<file path="src/rtl/mux_arb_pkg.sv">
// Shared types and helpers for the 4-requester round-robin mux arbiter:
// state encoding, arbitration result struct, rotating priority scan.
package mux_arb_pkg;

    localparam int N_REQ = 4;
    localparam int SEL_W = 2;

    typedef enum logic {
        IDLE  = 1'b0,
        GRANT = 1'b1
    } arb_state_t;

    typedef struct packed {
        logic             found;
        logic [SEL_W-1:0] idx;
    } rr_pick_t;

    // First set request scanning from last_ptr+1 upward, wrapping 3->0.
    // The loop runs furthest-first so the nearest candidate is written last.
    function automatic rr_pick_t rr_pick(input logic [N_REQ-1:0] req,
                                         input logic [SEL_W-1:0] last_ptr);
        rr_pick_t         res;
        logic [SEL_W-1:0] cand;
        res = '0;
        for (int i = N_REQ; i >= 1; i--) begin
            cand = last_ptr + SEL_W'(i);
            if (req[cand]) begin
                res.found = 1'b1;
                res.idx   = cand;
            end
        end
        return res;
    endfunction

    function automatic logic [N_REQ-1:0] to_onehot(input logic [SEL_W-1:0] idx);
        return N_REQ'(1) << idx;
    endfunction

endpackage

</file>
<file path="src/rtl/mux_4x1_dp.sv">
// Shared 4:1 WIDTH-bit multiplexer; purely combinational, select comes
// from the arbiter's select register.
module mux_4x1_dp #(
    parameter int WIDTH = 1
) (
    input  logic [1:0]       i_sel,
    input  logic [WIDTH-1:0] i_d0,
    input  logic [WIDTH-1:0] i_d1,
    input  logic [WIDTH-1:0] i_d2,
    input  logic [WIDTH-1:0] i_d3,
    output logic [WIDTH-1:0] o_y
);

    always_comb begin
        o_y = i_d0;
        case (i_sel)
            2'd0: o_y = i_d0;
            2'd1: o_y = i_d1;
            2'd2: o_y = i_d2;
            2'd3: o_y = i_d3;
            default: o_y = i_d0;
        endcase
    end

endmodule

</file>
<file path="src/rtl/mux_4x1_rr_arbiter.sv">
// Round-robin arbiter sharing one 4:1 mux between requesters a..d, with a
// per-grant hold limit. Define MUX_ARB_LOCK_EN to add the lock input.
module mux_4x1_rr_arbiter
    import mux_arb_pkg::*;
#(
    parameter int WIDTH    = 1,
    parameter int MAX_HOLD = 4   // must be >= 1
) (
    input  logic             clk,
    input  logic             rst,
    input  logic [3:0]       req,
    input  logic [WIDTH-1:0] a,
    input  logic [WIDTH-1:0] b,
    input  logic [WIDTH-1:0] c,
    input  logic [WIDTH-1:0] d,
`ifdef MUX_ARB_LOCK_EN
    input  logic             lock,
`endif
    output logic [3:0]       grant,
    output logic [1:0]       select,
    output logic [WIDTH-1:0] out,
    output logic             out_valid,
    output arb_state_t       dbg_state
);

    localparam int                CNT_W    = $clog2(MAX_HOLD + 1);
    localparam logic [CNT_W-1:0]  HOLD_MAX = CNT_W'(MAX_HOLD);
    localparam logic [CNT_W-1:0]  HOLD_ONE = CNT_W'(1);

    // Output contract: out_valid marks the cycles in which out carries the
    // granted requester's data; grant[select] equals out_valid and out is
    // zero whenever out_valid is low. There is no ready/backpressure.
    arb_state_t       r_state;
    logic [CNT_W-1:0] r_hold_cnt;
    logic [SEL_W-1:0] r_last_ptr;
    logic [N_REQ-1:0] r_grant;
    logic [SEL_W-1:0] r_select;
    logic             r_valid;

    logic             w_lock;
    rr_pick_t         w_pick_idle;
    rr_pick_t         w_pick_next;
    logic [WIDTH-1:0] w_mux;

`ifdef MUX_ARB_LOCK_EN
    assign w_lock = lock;
`else
    assign w_lock = 1'b0;
`endif

    assign w_pick_idle = rr_pick(req, r_last_ptr);
    // Excluding the current owner makes one scan serve both release and preempt.
    assign w_pick_next = rr_pick(req & ~to_onehot(r_select), r_select);

    always_ff @(posedge clk) begin
        if (rst) begin
            r_state    <= IDLE;
            r_hold_cnt <= '0;
            r_last_ptr <= 2'd3;
            r_grant    <= '0;
            r_select   <= '0;
            r_valid    <= 1'b0;
        end else begin
            case (r_state)
                IDLE: begin
                    if (w_pick_idle.found) begin
                        r_state    <= GRANT;
                        r_grant    <= to_onehot(w_pick_idle.idx);
                        r_select   <= w_pick_idle.idx;
                        r_valid    <= 1'b1;
                        r_hold_cnt <= HOLD_ONE;
                    end else begin
                        r_grant    <= '0;
                        r_select   <= '0;
                        r_valid    <= 1'b0;
                        r_hold_cnt <= '0;
                    end
                end
                GRANT: begin
                    if (!req[r_select]) begin
                        r_last_ptr <= r_select;
                        if (w_pick_next.found) begin
                            r_grant    <= to_onehot(w_pick_next.idx);
                            r_select   <= w_pick_next.idx;
                            r_hold_cnt <= HOLD_ONE;
                        end else begin
                            r_state    <= IDLE;
                            r_grant    <= '0;
                            r_select   <= '0;
                            r_valid    <= 1'b0;
                            r_hold_cnt <= '0;
                        end
                    end else if (r_hold_cnt == HOLD_MAX) begin
                        if (w_lock) begin
                            r_hold_cnt <= HOLD_MAX;
                        end else if (w_pick_next.found) begin
                            r_last_ptr <= r_select;
                            r_grant    <= to_onehot(w_pick_next.idx);
                            r_select   <= w_pick_next.idx;
                            r_hold_cnt <= HOLD_ONE;
                        end else begin
                            r_hold_cnt <= HOLD_ONE;
                        end
                    end else begin
                        r_hold_cnt <= r_hold_cnt + HOLD_ONE;
                    end
                end
                default: begin
                    r_state    <= IDLE;
                    r_grant    <= '0;
                    r_select   <= '0;
                    r_valid    <= 1'b0;
                    r_hold_cnt <= '0;
                end
            endcase
        end
    end

    mux_4x1_dp #(.WIDTH(WIDTH)) u_dp (
        .i_sel (r_select),
        .i_d0  (a),
        .i_d1  (b),
        .i_d2  (c),
        .i_d3  (d),
        .o_y   (w_mux)
    );

    assign grant     = r_grant;
    assign select    = r_select;
    assign out_valid = r_valid;
    assign out       = r_valid ? w_mux : '0;
    assign dbg_state = r_state;

endmodule

</file>
<file path="config.mk">
export PLATFORM = ihp-sg13g2
export DESIGN_NAME = mux_4x1_rr_arbiter
export DESIGN_NICKNAME = d
export VERILOG_FILES = /design/src/rtl/mux_arb_pkg.sv /design/src/rtl/mux_4x1_dp.sv /design/src/rtl/mux_4x1_rr_arbiter.sv
export SDC_FILE = /design/constraint.sdc
export NUM_CORES = 1
export LEC_CHECK = 0
export ABC_CLOCK_PERIOD_IN_PS = 1300
export CELL_PAD_IN_SITES_DETAIL_PLACEMENT = 1
export CELL_PAD_IN_SITES_GLOBAL_PLACEMENT = 2
export CORE_MARGIN = 22
export CORE_UTILIZATION = 39
export DETAILED_ROUTE_END_ITERATION = 10
export DONT_BUFFER_PORTS = 1
export PLACE_DENSITY = 0.84
export SYNTH_ARGS = -nofsm -noshare
export SYNTH_HDL_FRONTEND = slang
export SYNTH_SLANG_ARGS = --single-unit
export TNS_END_PERCENT = 30
</file>
<file path="constraint.sdc">
create_clock -name clk -period 1.3 [get_ports clk]
set_clock_uncertainty 0.1 [all_clocks]
set_input_delay 0.065 -clock clk [delete_from_list [all_inputs] [get_ports clk]]
set_output_delay 0.065 -clock clk [all_outputs]
set_load 0.03 [all_outputs]
</file>
<file path="ihp-sg13g2_excerpts/config.mk">
# Excerpt of ihp-sg13g2/config.mk
# A value set with ?= is a default, which the design's own settings replace.
export DONT_USE_CELLS += \
sg13g2_lgcp_1 \
sg13g2_sighold \
sg13g2_slgcp_1 \
sg13g2_dfrbp_2
export CORE_MARGIN ?= 17.5
export PLACE_DENSITY ?= 0.65
export MIN_ROUTING_LAYER    ?= Metal2
export MAX_ROUTING_LAYER    ?= Metal5
</file>
<file path="ihp-sg13g2_excerpts/tech.lef">
# Excerpt of ihp-sg13g2/lef/sg13g2_tech.lef
LAYER Metal1
  TYPE ROUTING ;
  DIRECTION HORIZONTAL ;
  PITCH 0.42 ;
  WIDTH 0.16 ;
END Metal1
LAYER Metal2
  TYPE ROUTING ;
  DIRECTION VERTICAL ;
  PITCH 0.48 ;
  WIDTH 0.20 ;
END Metal2
LAYER Metal3
  TYPE ROUTING ;
  DIRECTION HORIZONTAL ;
  PITCH 0.42 ;
  WIDTH 0.20 ;
END Metal3
LAYER Metal4
  TYPE ROUTING ;
  DIRECTION VERTICAL ;
  PITCH 0.48 ;
  WIDTH 0.20 ;
END Metal4
LAYER Metal5
  TYPE ROUTING ;
  DIRECTION HORIZONTAL ;
  PITCH 0.42 ;
  WIDTH 0.20 ;
END Metal5
# Excerpt of ihp-sg13g2/lef/sg13g2_stdcell.lef
SITE CoreSite
  CLASS CORE ;
  SIZE 0.48 BY 3.78 ;
END CoreSite
</file>
<file path="ihp-sg13g2_excerpts/setRC.tcl">
# Excerpt of ihp-sg13g2/setRC.tcl
# Resistance in kohm and capacitance in pF, per um of wire. Final timing uses extracted values instead.
set_layer_rc -layer Metal2 -resistance 2.53519E-03 -capacitance 1.69121E-04
set_layer_rc -layer Metal3 -resistance 1.54329E-03 -capacitance 1.82832E-04
set_layer_rc -layer Metal4 -resistance 6.31424E-04 -capacitance 1.66454E-04
set_layer_rc -layer Metal5 -resistance 6.84051E-04 -capacitance 8.57431E-05
set_wire_rc -signal -resistance 2.07259E-03 -capacitance 1.73072E-04
set_wire_rc -clock -resistance 2.48603E-03 -capacitance 1.44812E-04
</file>
<file path="ihp-sg13g2_excerpts/cells.lib">
/* An excerpt, not the whole library; the values are those that the flow read. It holds, for a
   selection of cell families, the type with the most total area after synthesis of run 1. It also
   covers part of the worst setup path after synthesis of run 1. Delay tables are given for some
   arcs of that path. Everything else is left out. */
/* ihp-sg13g2/lib/sg13g2_stdcell_typ_1p20V_25C.lib */
library (sg13g2_stdcell_typ_1p20V_25C) {
  delay_model : table_lookup;
  capacitive_load_unit (1,pf);
  leakage_power_unit : "1pW";
  time_unit : "1ns";
  voltage_unit : "1V";
  nom_temperature : 25;
  nom_voltage : 1.2;
  operating_conditions (sg13g2_stdcell_typ_1p20V_25C) {
    process : 1;
    temperature : 25;
    voltage : 1.2;
  }
  lu_table_template (TIMING_DELAY_7x7ds1) {
    variable_1 : input_net_transition;
    variable_2 : total_output_net_capacitance;
  }
  cell (sg13g2_a21oi_1) {
    area : 9.072;
    cell_leakage_power : 114.477;
    pin (Y) {
      direction : "output";
      function : "!((A1*A2)+B1)";
    }
    pin (A1) {
      direction : "input";
      capacitance : 0.00301392;
    }
    pin (A2) {
      direction : "input";
      capacitance : 0.00304949;
    }
    pin (B1) {
      direction : "input";
      capacitance : 0.00287829;
    }
  }
  cell (sg13g2_a21oi_2) {
    area : 14.5152;
    pin (Y) {
      direction : "output";
      function : "!((A1*A2)+B1)";
      timing () {
        related_pin : "A2";
        timing_sense : negative_unate;
        timing_type : combinational;
        cell_rise (TIMING_DELAY_7x7ds1) {
          index_1 ("0.0186, 0.0966, 0.174, 0.3294, 0.6408, 1.263, 2.5074");
          index_2 ("0.001, 0.0468, 0.078, 0.1296, 0.216, 0.36, 0.6");
          values ( \
            "0.0509954, 0.185723, 0.276053, 0.425305, 0.674506, 1.09062, 1.78287", \
            "0.0785486, 0.218856, 0.309313, 0.458601, 0.708429, 1.12431, 1.81796", \
            "0.0945351, 0.246691, 0.338073, 0.487466, 0.737381, 1.15398, 1.84574", \
            "0.115043, 0.29586, 0.39299, 0.545452, 0.796008, 1.21197, 1.90491", \
            "0.139365, 0.374467, 0.487033, 0.653668, 0.913164, 1.33236, 2.02566", \
            "0.166534, 0.485578, 0.62723, 0.82579, 1.11708, 1.55978, 2.26214", \
            "0.203125, 0.633946, 0.824522, 1.08217, 1.43557, 1.9471, 2.70491" \
          );
        }
      }
    }
    pin (A1) {
      direction : "input";
      capacitance : 0.00581304;
    }
    pin (A2) {
      direction : "input";
      capacitance : 0.00608028;
    }
    pin (B1) {
      direction : "input";
      capacitance : 0.00564011;
    }
  }
  cell (sg13g2_dfrbpq_1) {
    area : 48.9888;
    cell_leakage_power : 510.516;
    pin (Q) {
      direction : "output";
      function : "IQ";
      timing () {
        related_pin : "CLK";
        timing_sense : non_unate;
        timing_type : rising_edge;
        cell_rise (TIMING_DELAY_7x7ds1) {
          index_1 ("0.0186, 0.0966, 0.174, 0.3294, 0.6408, 1.263, 2.5074");
          index_2 ("0.001, 0.0234, 0.039, 0.0648, 0.108, 0.18, 0.3");
          values ( \
            "0.156312, 0.221556, 0.264872, 0.336742, 0.456284, 0.655461, 0.98727", \
            "0.193883, 0.259702, 0.303134, 0.374646, 0.494267, 0.693571, 1.02603", \
            "0.219552, 0.28525, 0.328671, 0.400172, 0.519756, 0.718981, 1.05283", \
            "0.258003, 0.323679, 0.367198, 0.438686, 0.558207, 0.75734, 1.0894", \
            "0.313349, 0.378983, 0.422406, 0.494019, 0.613563, 0.812697, 1.14462", \
            "0.389671, 0.455303, 0.498808, 0.570266, 0.689911, 0.889149, 1.22102", \
            "0.492522, 0.55849, 0.601935, 0.673454, 0.793027, 0.992345, 1.32417" \
          );
        }
      }
    }
    pin (CLK) {
      direction : "input";
      capacitance : 0.00276968;
    }
    pin (D) {
      direction : "input";
      capacitance : 0.00141962;
    }
    pin (RESET_B) {
      direction : "input";
      capacitance : 0.00508666;
    }
    ff (IQ,IQN) {
      clear : "RESET_B'";
      clocked_on : "CLK";
      next_state : "D";
    }
  }
  cell (sg13g2_mux4_1) {
    area : 38.1024;
    cell_leakage_power : 464.975;
    pin (X) {
      direction : "output";
      function : "(A0*(!S0*!S1))+(A1*(S0*!S1))+(A2*(!S0*S1))+(A3*(S0*S1))";
    }
    pin (A0) {
      direction : "input";
      capacitance : 0.0027824;
    }
    pin (A1) {
      direction : "input";
      capacitance : 0.00275974;
    }
    pin (A2) {
      direction : "input";
      capacitance : 0.00278105;
    }
    pin (A3) {
      direction : "input";
      capacitance : 0.00284281;
    }
    pin (S0) {
      direction : "input";
      capacitance : 0.00824878;
    }
    pin (S1) {
      direction : "input";
      capacitance : 0.00501805;
    }
  }
  cell (sg13g2_nor2_1) {
    area : 7.2576;
    cell_leakage_power : 82.9235;
    pin (Y) {
      direction : "output";
      function : "!(A+B)";
    }
    pin (A) {
      direction : "input";
      capacitance : 0.00304068;
    }
    pin (B) {
      direction : "input";
      capacitance : 0.00291906;
    }
  }
  cell (sg13g2_nor4_1) {
    area : 10.8864;
    pin (Y) {
      direction : "output";
      function : "!(A+B+C+D)";
      timing () {
        related_pin : "D";
        timing_sense : negative_unate;
        timing_type : combinational;
        cell_rise (TIMING_DELAY_7x7ds1) {
          index_1 ("0.0186, 0.0966, 0.174, 0.3294, 0.6408, 1.263, 2.5074");
          index_2 ("0.001, 0.0234, 0.039, 0.0648, 0.108, 0.18, 0.3");
          values ( \
            "0.0712824, 0.340684, 0.524092, 0.827121, 1.33399, 2.17858, 3.58569", \
            "0.0957404, 0.36616, 0.550425, 0.854404, 1.36177, 2.2068, 3.61504", \
            "0.114737, 0.393262, 0.577371, 0.881373, 1.38924, 2.23396, 3.64324", \
            "0.142229, 0.450934, 0.636209, 0.939482, 1.44672, 2.29249, 3.70033", \
            "0.181979, 0.553765, 0.752806, 1.06226, 1.56895, 2.41377, 3.82111", \
            "0.239627, 0.705366, 0.941185, 1.28362, 1.81035, 2.65385, 4.05714", \
            "0.326447, 0.919395, 1.21411, 1.62979, 2.23262, 3.13332, 4.55137" \
          );
        }
      }
    }
    pin (A) {
      direction : "input";
      capacitance : 0.00298675;
    }
    pin (B) {
      direction : "input";
      capacitance : 0.003003;
    }
    pin (C) {
      direction : "input";
      capacitance : 0.00297233;
    }
    pin (D) {
      direction : "input";
      capacitance : 0.00283259;
    }
  }
}
</file>
After elaboration in Yosys (flattened, before gate mapping)
Cells that the tools add are included.
- register bits: 13
- logic and storage cells: 96
- shift-type cells: 3
- multiplexer cells: 55
- order comparisons: 8
- reductions and logical operators: 4
- bitwise gates (word level): 3
- equal/unequal tests: 10
- add/subtract/negate cells: 7
- operator list (operator ; number):
    $mux W3 ; 10
    $lt A2 B3 Y1 const B ; 8
    $mux W4 ; 5
    $bmux W1 S2 ; 9
    $mux W1 ; 17
    $mux W2 ; 8
    $shl A1 B2 Y4 const A ; 3
    $add A2 B2 Y2 const B ; 4
    $pmux W4 S2 ; 1
    $ne A2 B2 Y1 const B ; 3
    $pmux W3 S2 ; 1
    $add A2 B1 Y2 const B ; 2
    $and A4 B4 Y4 ; 1
    $eq A2 B2 Y1 const B ; 2
    $not A4 Y4 ; 1
    $pmux W1 S2 ; 2
    $pmux W1 S4 ; 1
    $pmux W2 S2 ; 1
    $reduce_and A2 Y1 ; 2
    $add A3 B1 Y3 const B ; 1
    $eq A3 B3 Y1 const B ; 1
    $ne A3 B2 Y1 const B ; 1
    $ne A3 B3 Y1 const B ; 1
    $reduce_and A3 Y1 ; 1
    4 further kinds ; 4

Depth between registers and ports, before layout
Gate-level depths: netlist of run 1.
- word-level depth: 14
- depth in mapped cells: 7

Modules after synthesis
Synthesis of run 1 repeated with hierarchy kept, for this count alone.
- cell total of the unflattened synthesis: 105
- area total of the unflattened synthesis: 1633.0 um^2
- by module, submodules not included (module ; area an instance (um^2) ; instances ; cells an instance):
    mux_4x1_rr_arbiter ; 1594.9 ; 1 ; 104
    mux_4x1_dp ; 38.1 ; 1 ; 1

Worst setup path after synthesis of run 1
No wires, ideal clock.
- path type: reg2reg
- from: register r_select[0], in the netlist select[0]
- to: register r_select[1], in the netlist select[1]
- library setup time: 0.122 ns
- data required time: 1.078 ns
- arrival: 1.133 ns
- path buffers: 1
- stages on the path, launching flop included: 8
- setup slack: -0.054 ns
- clock period less this slack: 1.354 ns
- cells stage by stage: dfrbpq_1 > buf_8 > mux2_1 > nor4_1 > nor4_2 > nor2b_2 > mux2_1 > a21oi_2
- word-level cells in the longest chain between the ends: 13
- elaborated cells on any way between the ends: 28
- those cells by class: add/sub: 3; eq/ne: 2; shift: 1; mux: 19; bitwise: 2; reduce/logical: 1
- ends and longest elaborated chain (element ; line ; text):
    start: declaration ; mux_4x1_rr_arbiter.sv:37 ; logic [SEL_W-1:0] r_select;
    start signal: assignment ; mux_4x1_rr_arbiter.sv:69 ; r_select <= w_pick_idle.idx;
    start signal: assignment ; mux_4x1_rr_arbiter.sv:84 ; r_select <= w_pick_next.idx;
    start signal: assignment ; mux_4x1_rr_arbiter.sv:99 ; r_select <= w_pick_next.idx;
    $shl A1 B2 Y4 ; mux_arb_pkg.sv:36 ; return N_REQ'(1) << idx;
    $not A4 Y4 ; mux_4x1_rr_arbiter.sv:53 ; assign w_pick_next = rr_pick(req & ~to_onehot(r_select), r_select);
    $and A4 B4 Y4 ; mux_4x1_rr_arbiter.sv:53 ;
    $bmux W1 S2 ; mux_arb_pkg.sv:27 ; if (req[cand]) begin
    $mux W1 (implied by the code) ; mux_arb_pkg.sv:27 ;
    $mux W3 (4 in series) ; mux_arb_pkg.sv:27 ;
    $mux W2 ; mux_4x1_rr_arbiter.sv:96 ; end else if (w_pick_next.found) begin
    $mux W2 ; mux_4x1_rr_arbiter.sv:93 ; end else if (r_hold_cnt == HOLD_MAX) begin
    $mux W2 ; mux_4x1_rr_arbiter.sv:80 ; if (!req[r_select]) begin
    $pmux W2 S2 ; mux_4x1_rr_arbiter.sv:64 ; case (r_state)
Parallel ways exist; a longest one is shown, timed or not. The select of a mux whose other input is x is not followed.
A chain may end at the register's enable or synchronous reset.

Worst setup path in the final report of run 1
- from: register r_select[1], in the netlist select[1]
- to: register r_grant[1], in the netlist grant[1]
- word-level cells in the longest chain between the ends: 14
- elaborated cells on any way between the ends: 29
- those cells by class: add/sub: 3; eq/ne: 2; shift: 2; mux: 19; bitwise: 2; reduce/logical: 1
- ends and longest elaborated chain (element ; line ; text):
    $shl A1 B2 Y4 ; mux_arb_pkg.sv:36 ;
    $not A4 Y4 ; mux_4x1_rr_arbiter.sv:53 ;
    $and A4 B4 Y4 ; mux_4x1_rr_arbiter.sv:53 ;
    $bmux W1 S2 ; mux_arb_pkg.sv:27 ;
    $mux W1 (implied by the code) ; mux_arb_pkg.sv:27 ;
    $mux W3 (4 in series) ; mux_arb_pkg.sv:27 ;
    $shl A1 B2 Y4 ; mux_arb_pkg.sv:36 ;
    $mux W4 ; mux_4x1_rr_arbiter.sv:96 ;
    $mux W4 ; mux_4x1_rr_arbiter.sv:93 ;
    $mux W4 ; mux_4x1_rr_arbiter.sv:80 ;
    $pmux W4 S2 ; mux_4x1_rr_arbiter.sv:64 ;
    end signal: assignment ; mux_4x1_rr_arbiter.sv:68 ; r_grant <= to_onehot(w_pick_idle.idx);
    end signal: assignment ; mux_4x1_rr_arbiter.sv:83 ; r_grant <= to_onehot(w_pick_next.idx);
    end signal: assignment ; mux_4x1_rr_arbiter.sv:98 ; r_grant <= to_onehot(w_pick_next.idx);
    end: declaration ; mux_4x1_rr_arbiter.sv:36 ; logic [N_REQ-1:0] r_grant;
Parallel ways exist; a longest one is shown, timed or not. The select of a mux whose other input is x is not followed.

The excerpt's cells in the synthesized netlist of run 1
- cells by type (library cell ; number ; area of all instances (um^2)):
    dfrbpq_1 ; 13 ; 636.9
    mux4_1 ; 2 ; 76.2
    a21oi_1 ; 8 ; 72.6
    nor2_1 ; 10 ; 72.6
    nor4_1 ; 4 ; 43.5
    a21oi_2 ; 1 ; 14.5
    other types (24) ; 76 ; 794.7
    total ; 114 ; 1711.0

Slew, load and delay along the worst setup path after synthesis of run 1
No wires, ideal clock.
- path type: reg2reg
- clock arrival at the launching flip-flop: 0.0000 ns
- arcs (library cell ; pins ; edge in and out ; input slew (ns) ; output load (pF) ; cell delay (ns)):
    dfrbpq_1 ; CLK->Q ; rise->rise ; 0.0000 ; 0.0387 ; 0.2549
    buf_8 ; A->X ; rise->rise ; 0.1644 ; 0.0298 ; 0.1270
    mux2_1 ; S->X ; rise->fall ; 0.0349 ; 0.0027 ; 0.1507
    nor4_1 ; D->Y ; fall->rise ; 0.0345 ; 0.0057 ; 0.1327
    nor4_2 ; A->Y ; rise->fall ; 0.1577 ; 0.0171 ; 0.1073
    nor2b_2 ; A->Y ; fall->rise ; 0.0728 ; 0.0208 ; 0.1083
    mux2_1 ; S->X ; rise->fall ; 0.1090 ; 0.0060 ; 0.1901
    a21oi_2 ; A2->Y ; fall->rise ; 0.0447 ; 0.0014 ; 0.0614
- arrival: 1.1325 ns
- data required time: 1.0782 ns
- setup slack: -0.0543 ns

==> flow_summary.toml, run 1 <==
[worst_setup_path]
crit_slowest_cell = "dfrbpq_2"
worstSetupStartpointType = "flop"
worst-path-max-fanout = 7
criticalPathCategory = "reg -> reg"
end_kind = "flop"
cp_slowest_stage_delay_ps = 260
path_buf_inv = 1
crit_chain = "buf_4 > nand2_1 > a21oi_1 > or3_1 > nor2b_1 > o21ai_1 > a221oi_1"
arrival_ps = 1250
crit_family = "simple AND/OR/NAND/NOR gates"
critical_path_required_ps = 1240

[finish]
multi_input_area_um2 = 948.9
syn_to_final_growth_pct = 13.68
diodes = 0
fin_nets = 156
ff_latch_area_um2 = 642.3
stdcell_count = 145
fin_util_pct = 46.03
fillers = 318
drive_above_1_share_pct = 12.41
fin_area_mm2 = 0.001945

[place]
place_ws_ps = -21.69
dp_hpwl_um = 2858
dpl_cell_area_mm2 = 0.001816
io_buffer_count = 0
place_inst = 135
place_congestion = 0.5435

[synthesis]
synth_cells = 114
seq_area_frac_synth_pct = 37.22
yosysUniqueCellTypes = 30
synthesis.area_mm2 = 0.001711
synth_top_area_share_pct = 37.22
synth-seq-cells = 13
synth_flop_cell = "dfrbpq_1"
yosysMostFrequentCell = "dfrbpq_1"
synth_common_cells = "13 x dfrbpq_1, 11 x inv_1, 10 x nor2_1, 8 x a21oi_1, 8 x nand2_1"
avgSynthCellArea_um2 = 15.01
yosys_warnings = 1
synth.area.top_cells = "dfrbpq_1 37%, mux4_1 4.5%, a21oi_1 4.2%, mux2_1 4.2%, nor2_1 4.2%"
synth_top_area_cell = "dfrbpq_1"

[routing]
vias = 849
drtPass1Iterations = 6
drtIter0Drc = 48
drtAntennaViolNets = 0
wl_per_cell_um = 25.15
drt-total-wl_um = 3647
drc_errors = 0
vias_per_cell = 5.855

[outcome]
status = "complete, but fails checks"
violations = "negative setup slack"

[global_route]
grt_start_max_net_pins = 11
grtUsageTotal_pct = 4.251
grt_overflow_total = 0
grt_pass1_vias = 909
antenna_found_initial = 0
grt_first_pass_wirelength_um = 5673

[job]
maxCapViolations = 0

[clocking]
cts_buffers = 3
cts_tree = "done"
clockBufferDepth = 2
clock_sinks = 13
clk_latency_ps = 180
root_buffer = "buf_2"
path_clk_slew_ps = 90
htree_levels = 1

[timing]
fin_crit_ps = 1307
drv_fanout = 0
rsz0062_at_grt = "yes"
slew_headroom_pct = 89.75
setup_viol = 1
drv_slew = 0
finalHoldViolCount = 0
max_freq_mhz = 765.3
tightest_slew_ps = 257.1
post-route-period-util_pct = 100.5
layout_setup_ws_ps = -6.653

[floorplan]
row_count = 17
coreArea_mm2 = 0.004226
taps = 0
ios = 19
die_area_mm2 = 0.01215
die_y_um = 110.2
die_w_um = 110.2
initial_core_util_pct = 40.49

[min_path]
hold_path.class = "in -> reg"

[power]
powerDensity_mw_per_mm2 = 499.0
ir_worst_vdd_mv = 2.969
power.leakage_nw = 133.7
[final timing paths]
kind | cells past startpoint | slack, ps | start | end
worst min-delay path | 3 | 100 | req[0] | dbg_state$_SDFF_PP0_
worst min register to register | 2 | 250 | r_hold_cnt[1]$_SDFF_PP0_ | r_hold_cnt[2]$_SDFF_PP0_
worst max register to register | 7 | -7 | select[1]$_SDFFE_PP0P_ | grant[1]$_SDFFE_PP0P_
worst max-delay path | 7 | -7 | select[1]$_SDFFE_PP0P_ | grant[1]$_SDFFE_PP0P_
[repair_timing]
action | 4_1_cts | 5_1_grt
hold buffers | 2 | 0
pin swaps | 0 | 3
hold endpoints to repair | 5 | 0
endpoints found under the setup margin | 3 | 7
gates resized for setup | 3 | 2
setup buffers | 0 | 4
[per-stage QoR]
step	total power [mW]	hold WS [ps]	setup TNS, ps
floorplan	0.7915	20.75	0
global placement	0.8245	26.18	-28.41
detailed placement	0.8281	27.26	-51.04
CTS	0.9664	103.9	0
global route	1.013	130.3	-298.1
finish	0.9706	104.6	-6.653
[metal layers]
| metal | share of wire (%) | routed length (um) | vias up | GRT usage [%] |
|---|---|---|---|---|
| Metal1 | - | - | 453 | - |
| Metal2 | 58 | 2124 | 392 | 11.31 |
| Metal3 | 41 | 1512 | 4 | 6.342 |
| Metal4 | 0.27 | 10 | 0 | 0 |
| Metal5 | 0 | 0 | - | 0 |
[sequential cells by signal, indices dropped and copies added (netlist names)]
signal and flops:
grant 4, r_last_ptr 2, r_hold_cnt 3, dbg_state 1, select 2, out_valid 1
[power breakdown]
group / switching, mW / internal, mW
sequential: 0.0379 / 0.576
clock: 0.0873 / 0.0490
combinational: 0.116 / 0.104
total: 0.241 / 0.729
[cell families after synthesis]
kind of cell              after synthesis  synth area share (%)
xor gates and xnor gates                2                 1.697
muxes                                   6                 8.696
buffers and inverters                  15                 8.165
AOI/OAI and AO/OA                      23                 14.42
DFF                                    13                 37.22
and+or+nand+nor                        54                 29.37
other                                   1                0.4242
[tightest hold or removal path: cells and delay by family]
family	cells	cell delay, ps
AO/OA/AOI/OAI	1	130
buffers and inverters	1	70
AND/OR/NAND/NOR	1	50
[area by class of cell]
class / count / area share, %
timing repair buffer: 19 / 8.582
sequential: 13 / 33.02
tie: 13 / 4.851
inverter: 11 / 3.078
clock inverter: 1 / 0.2799
clock buffer: 3 / 1.399
multi-input combinational: 85 / 48.79
[cell usage in the layout (no fill, tap or decap), types with 4 or more instances in the layout]
cell      netlist  routed
a21oi_1         8       8
a221oi_1        4       4
and2_1          5       5
buf_1           0      14
buf_2           1       5
dfrbpq_1       13      10
inv_1          11      12
mux2_1          4       4
nand2_1         8       8
nand2b_1        4       4
nand3_1         4       4
nor2_1         10      10
nor3_1          4       4
o21ai_1         7       7
tiehi           1      13
(Power assumes the default switching activity.)
==> run 2, diff against run 1 <==
SETUP_SLACK_MARGIN = 0.15   (was unset)
==> run 2 against run 1 <==
Compared with the run above: the flow now finishes without violations; sequential share of layout area decreased by 1.7 points; clock power increased by 5%; routed wire length increased by 7.4%; final area increased by 5.4%; combinational power increased by 10%; clock-buffer cell count unchanged; critical path depth decreased by 3; global-route usage increased by 0.29 points; non-clock buffer count increased by 3; sequential power about the same.
==> flow_summary.toml, run 2 (synthesis gave the netlist of run 1 again) <==
[outcome]
status = "complete, no violations"

[floorplan]
die_area_mm2 = 0.01215
die_w_um = 110.2
ios = 19
coreArea_mm2 = 0.004226
row_count = 17
initial_core_util_pct = 40.49
die_y_um = 110.2
taps = 0

[global_route]
grt_overflow_total = 0
grtUsageTotal_pct = 4.540
grt_first_pass_wirelength_um = 6112
grt_start_max_net_pins = 11
grt_pass1_vias = 938
antenna_found_initial = 0

[clocking]
clock_sinks = 13
root_buffer = "buf_2"
cts_buffers = 3
path_clk_slew_ps = 100
cts_tree = "done"
clockBufferDepth = 2
htree_levels = 1
clk_latency_ps = 190

[routing]
drtIter0Drc = 26
drc_errors = 0
drtAntennaViolNets = 0
vias_per_cell = 5.851
drt-total-wl_um = 3916
wl_per_cell_um = 26.46
drtPass1Iterations = 4
vias = 866

[timing]
tns_ps = 0
setup_viol = 0
tightest_slew_ps = 233.3
drv_slew = 0
rsz0062_at_grt = "yes"
finalHoldViolCount = 0
fin_crit_ps = 1228
max_freq_mhz = 814.3
post-route-period-util_pct = 94.46
drv_fanout = 0
slew_headroom_pct = 90.69

[power]
ir_worst_vdd_mv = 2.782
powerDensity_mw_per_mm2 = 489.2
power.leakage_nw = 128.2
totalPowerFinal_mw = 1.003

[worst_setup_path]
worstSetupStartpointType = "flop"
worst-path-max-fanout = 8
crit_chain = "mux4_1 > nor2b_2 > mux2_1 > a21oi_2"
cp_slowest_stage_delay_ps = 270
criticalPathCategory = "reg -> reg"
crit_slowest_cell = "dfrbpq_2"
end_kind = "flop"
arrival_ps = 1200
critical_path_required_ps = 1280

[finish]
largest_reg_flops = 4
drive_above_1_share_pct = 20.95
fin_nets = 159
layout_commonest_cell = "buf_1"
syn_to_final_growth_pct = 19.83
diodes = 0
final_cell_mix = "14 x buf_1, 13 x tiehi, 11 x inv_1"

[job]
maxCapViolations = 0

[place]
place_congestion = 0.5323
io_buffer_count = 0
dp_hpwl_um = 2902

[min_path]
hold_path.class = "in -> reg"
run 2: final timing paths:
check,from,endpoint,slack (ps),cells past startpoint
min reg2reg,r_hold_cnt[1]$_SDFF_PP0_,r_hold_cnt[1]$_SDFF_PP0_,250,2
max,select[1]$_SDFFE_PP0P_,select[1]$_SDFFE_PP0P_,70,4
max reg2reg,select[1]$_SDFFE_PP0P_,select[1]$_SDFFE_PP0P_,70,4
min,rst,select[0]$_SDFFE_PP0P_,30,3
run 2: through the flow:
| stage | setup WS, ps | hold WS (ps) | utilization (%) | std cells | cell area [um^2] |
|---|---|---|---|---|---|
| 2_1_floorplan | 67.30 | 20.75 | - | 126 | 1811 |
| 3_3_place_gp | 60.97 | 25.18 | 42.85 | 133 | 1811 |
| 3_5_place_dp | 66.40 | 25.65 | 42.85 | 133 | 1811 |
| 4_1_cts | 94.73 | 20.54 | 46.67 | 147 | 1972 |
| 5_1_grt | 21.43 | 33.44 | 48.52 | 148 | 2050 |
| 6_report | 71.98 | 25.54 | 48.52 | 148 | 2050 |
run 2: area by class of cell:
cell class,count,area [um^2]
flip-flops and latches,13,642.3
tie cells,13,94.35
repair buffers,22,217.7
inverters,11,61.69
fillers,316,2175
clock buffers,3,27.22
multi-input cells,85,1002
clock inverters,1,5.443
run 2: per-layer routing:
metal / vias to the layer above / track usage [%] / routed length (um)
Metal5: - / 0 / 0
Metal4: 0 / 0 / 32
Metal3: 8 / 6.460 / 1523
Metal2: 395 / 12.50 / 2360
Metal1: 463 / - / -
run 2: timing repair:
| item | 4_1_cts | 5_1_grt |
|---|---|---|
| hold buffers | 4 | 0 |
| setup endpoints to repair | 9 | 9 |
| endpoints found under the hold margin | 6 | 0 |
| gates resized for setup | 6 | 13 |
| setup buffers | 6 | 1 |
| pin swaps | 5 | 11 |
run 2: power by group:
part | internal, mW | switching (mW)
Combinational | 0.119 | 0.126
Clock | 0.0491 | 0.0941
Sequential | 0.575 | 0.0404
run 2: critical path: cells and delay by family (launching register included):
| family | cells | cell delay [ps] |
|---|---|---|
| multiplexers | 2 | 460 |
| flip-flops | 1 | 270 |
| AND/OR/NAND/NOR | 1 | 200 |
| AO/OA/AOI/OAI | 1 | 80 |
==> run 3, diff against run 2 <==
ABC_CLOCK_PERIOD_IN_PS = 1000   (was 1300)
CORE_UTILIZATION = 36   (was 39)
PLACE_DENSITY = 0.81   (was 0.84)
clock period = 1 ns   (was 1.3 ns; I/O delays follow)
==> run 3 against run 2 <==
Compared with the run above: the flow now finishes with violations (negative setup slack); fmax down 2.2%; register-to-register slack worse by 330 ps; power up 32%; clock-buffer cell count unchanged; largest cell class unchanged; highest routed layer unchanged.
==> flow_summary.toml, run 3 (synthesis gave the netlist of run 1 again) <==
[outcome]
status = "complete, but fails checks"
violations = "negative setup slack"

[finish]
multi_input_area_um2 = 985.2
final_cell_mix = "26 x buf_1, 13 x tiehi, 12 x inv_1"
ff_latch_area_um2 = 640.5
largest_reg_flops = 4
stdcell_count = 162
layout_commonest_cell = "buf_1"
fin_util_pct = 46.31
diodes = 0
fin_area_mm2 = 0.002163
fillers = 353
fin_nets = 173
syn_to_final_growth_pct = 26.40
drive_above_1_share_pct = 19.14

[floorplan]
initial_core_util_pct = 36.64
row_count = 18
taps = 0
ios = 19
die_area_mm2 = 0.01276
die_w_um = 112.9
die_y_um = 112.9
coreArea_mm2 = 0.004670

[min_path]
hold_path.class = "in -> reg"
hold_depth = 3

[timing]
fin_crit_ps = 1256
layout_setup_ws_ps = -255.9
max_freq_mhz = 796.3
rsz0062_at_grt = "yes"
tightest_slew_ps = 199.7
slew_headroom_pct = 92.03
setup_viol = 12
tns_ps = -2281
post-route-period-util_pct = 125.6
drv_slew = 0
drv_fanout = 0
finalHoldViolCount = 0

[place]
place_congestion = 0.4713
io_buffer_count = 0
place_inst = 154
dp_hpwl_um = 3017
dpl_cell_area_mm2 = 0.001969

[clocking]
path_clk_slew_ps = 80
clockBufferDepth = 2
clk_latency_ps = 180
cts_tree = "done"
cts_buffers = 3
htree_levels = 1
clock_sinks = 13
root_buffer = "buf_2"

[global_route]
antenna_found_initial = 0
use_metal2_pct = 12.55
grt_start_max_net_pins = 11
grtUsageTotal_pct = 4.260
grt-busiest-layer = "Metal2"
gr-usage-metal3_pct = 5.460
use_metal4_pct = 0
grt_pass1_vias = 933
grt_first_pass_wirelength_um = 5889
grt_overflow_total = 0

[power]
power.leakage_nw = 148.0
totalPowerFinal_mw = 1.327
ir_worst_vdd_mv = 8.340
powerDensity_mw_per_mm2 = 613.6

[routing]
drtAntennaViolNets = 0
vias_per_cell = 5.728
vias = 928
drc_errors = 0
drt-total-wl_um = 3830
wl_per_cell_um = 23.64
drtIter0Drc = 46
drtPass1Iterations = 4

[worst_setup_path]
worstSetupStartpointType = "flop"
criticalPathCategory = "reg -> reg"
critical_path_required_ps = 970
arrival_ps = 1230
reg2reg_slack_ps = -260
worst-path-max-fanout = 5
end_kind = "flop"
reg2reg_depth = 8

[job]
maxCapViolations = 0
[run 3: changes by cell type in the layout (fill, tap and decap cells not counted), moves of 3 or more]
| cell | change |
|---|---|
| nor2_2 | -3 |
| buf_2 | +3 |
| nor2_1 | +3 |
| buf_1 | +12 |
| dlygate4sd3_1 | -4 |
[run 3: timing repair]
| item | 4_1_cts | 5_1_grt |
|---|---|---|
| hold buffers | 1 | 0 |
| pin swaps | 3 | 3 |
| gates resized for setup | 13 | 8 |
| setup endpoints to repair | 13 | 14 |
| setup buffers | 2 | 1 |
| hold endpoints to repair | 6 | 0 |
[run 3: path summary, 6_finish.rpt]
| path | start | endpoint |
|---|---|---|
| setup / recovery | select[0]$_SDFFE_PP0P_ | r_last_ptr[1]$_SDFFE_PP1P_ |
| hold / removal | req[0] | dbg_state$_SDFF_PP0_ |
| setup reg to reg | select[0]$_SDFFE_PP0P_ | r_last_ptr[1]$_SDFFE_PP1P_ |
| hold reg to reg | grant[0]$_SDFFE_PP0P_ | grant[0]$_SDFFE_PP0P_ |
[run 3: cell type report]
cell class                      instances  area share, %
Multi-Input combinational cell         85          45.55
Sequential cell                        13          29.61
Timing Repair Buffer                   36          16.19
Tie cell                               13          4.362
Inverter                               11          2.768
Clock buffer                            3          1.258
Clock inverter                          1         0.2517
[run 3: routing by layer]
metal | part of all wire [%] | routed length [um] | vias to the layer above
Metal5 | 0 | 0 | -
Metal4 | 1.4 | 55 | 0
Metal3 | 37 | 1434 | 11
Metal2 | 61 | 2341 | 427
Metal1 | - | - | 490
[run 3: stage by stage]
| stage | hold WS, ps | worst slack, ps |
|---|---|---|
| 2_1_floorplan | 5.755 | -232.7 |
| 3_3_place_gp | 10.19 | -239.8 |
| 3_5_place_dp | 10.64 | -344.6 |
| 4_1_cts | 77.85 | -253.2 |
| 5_1_grt | 78.85 | -310.1 |
| 6_report | 65.11 | -255.9 |
[run 3: critical path, cell delays in order, from the launching register on]
cell and delay (ps):
dfrbpq_2 230, inv_1 70, nor4_2 190, nor4_2 80, buf_2 100, nor2b_2 110, buf_1 110, nor2_2 40
mux2_1 130
[run 3: where the power goes]
part / total (mW) / internal [mW] / switching (mW)
registers: 0.792 / 0.748 / 0.0443
clock network: 0.177 / 0.0636 / 0.113
logic: 0.358 / 0.180 / 0.178
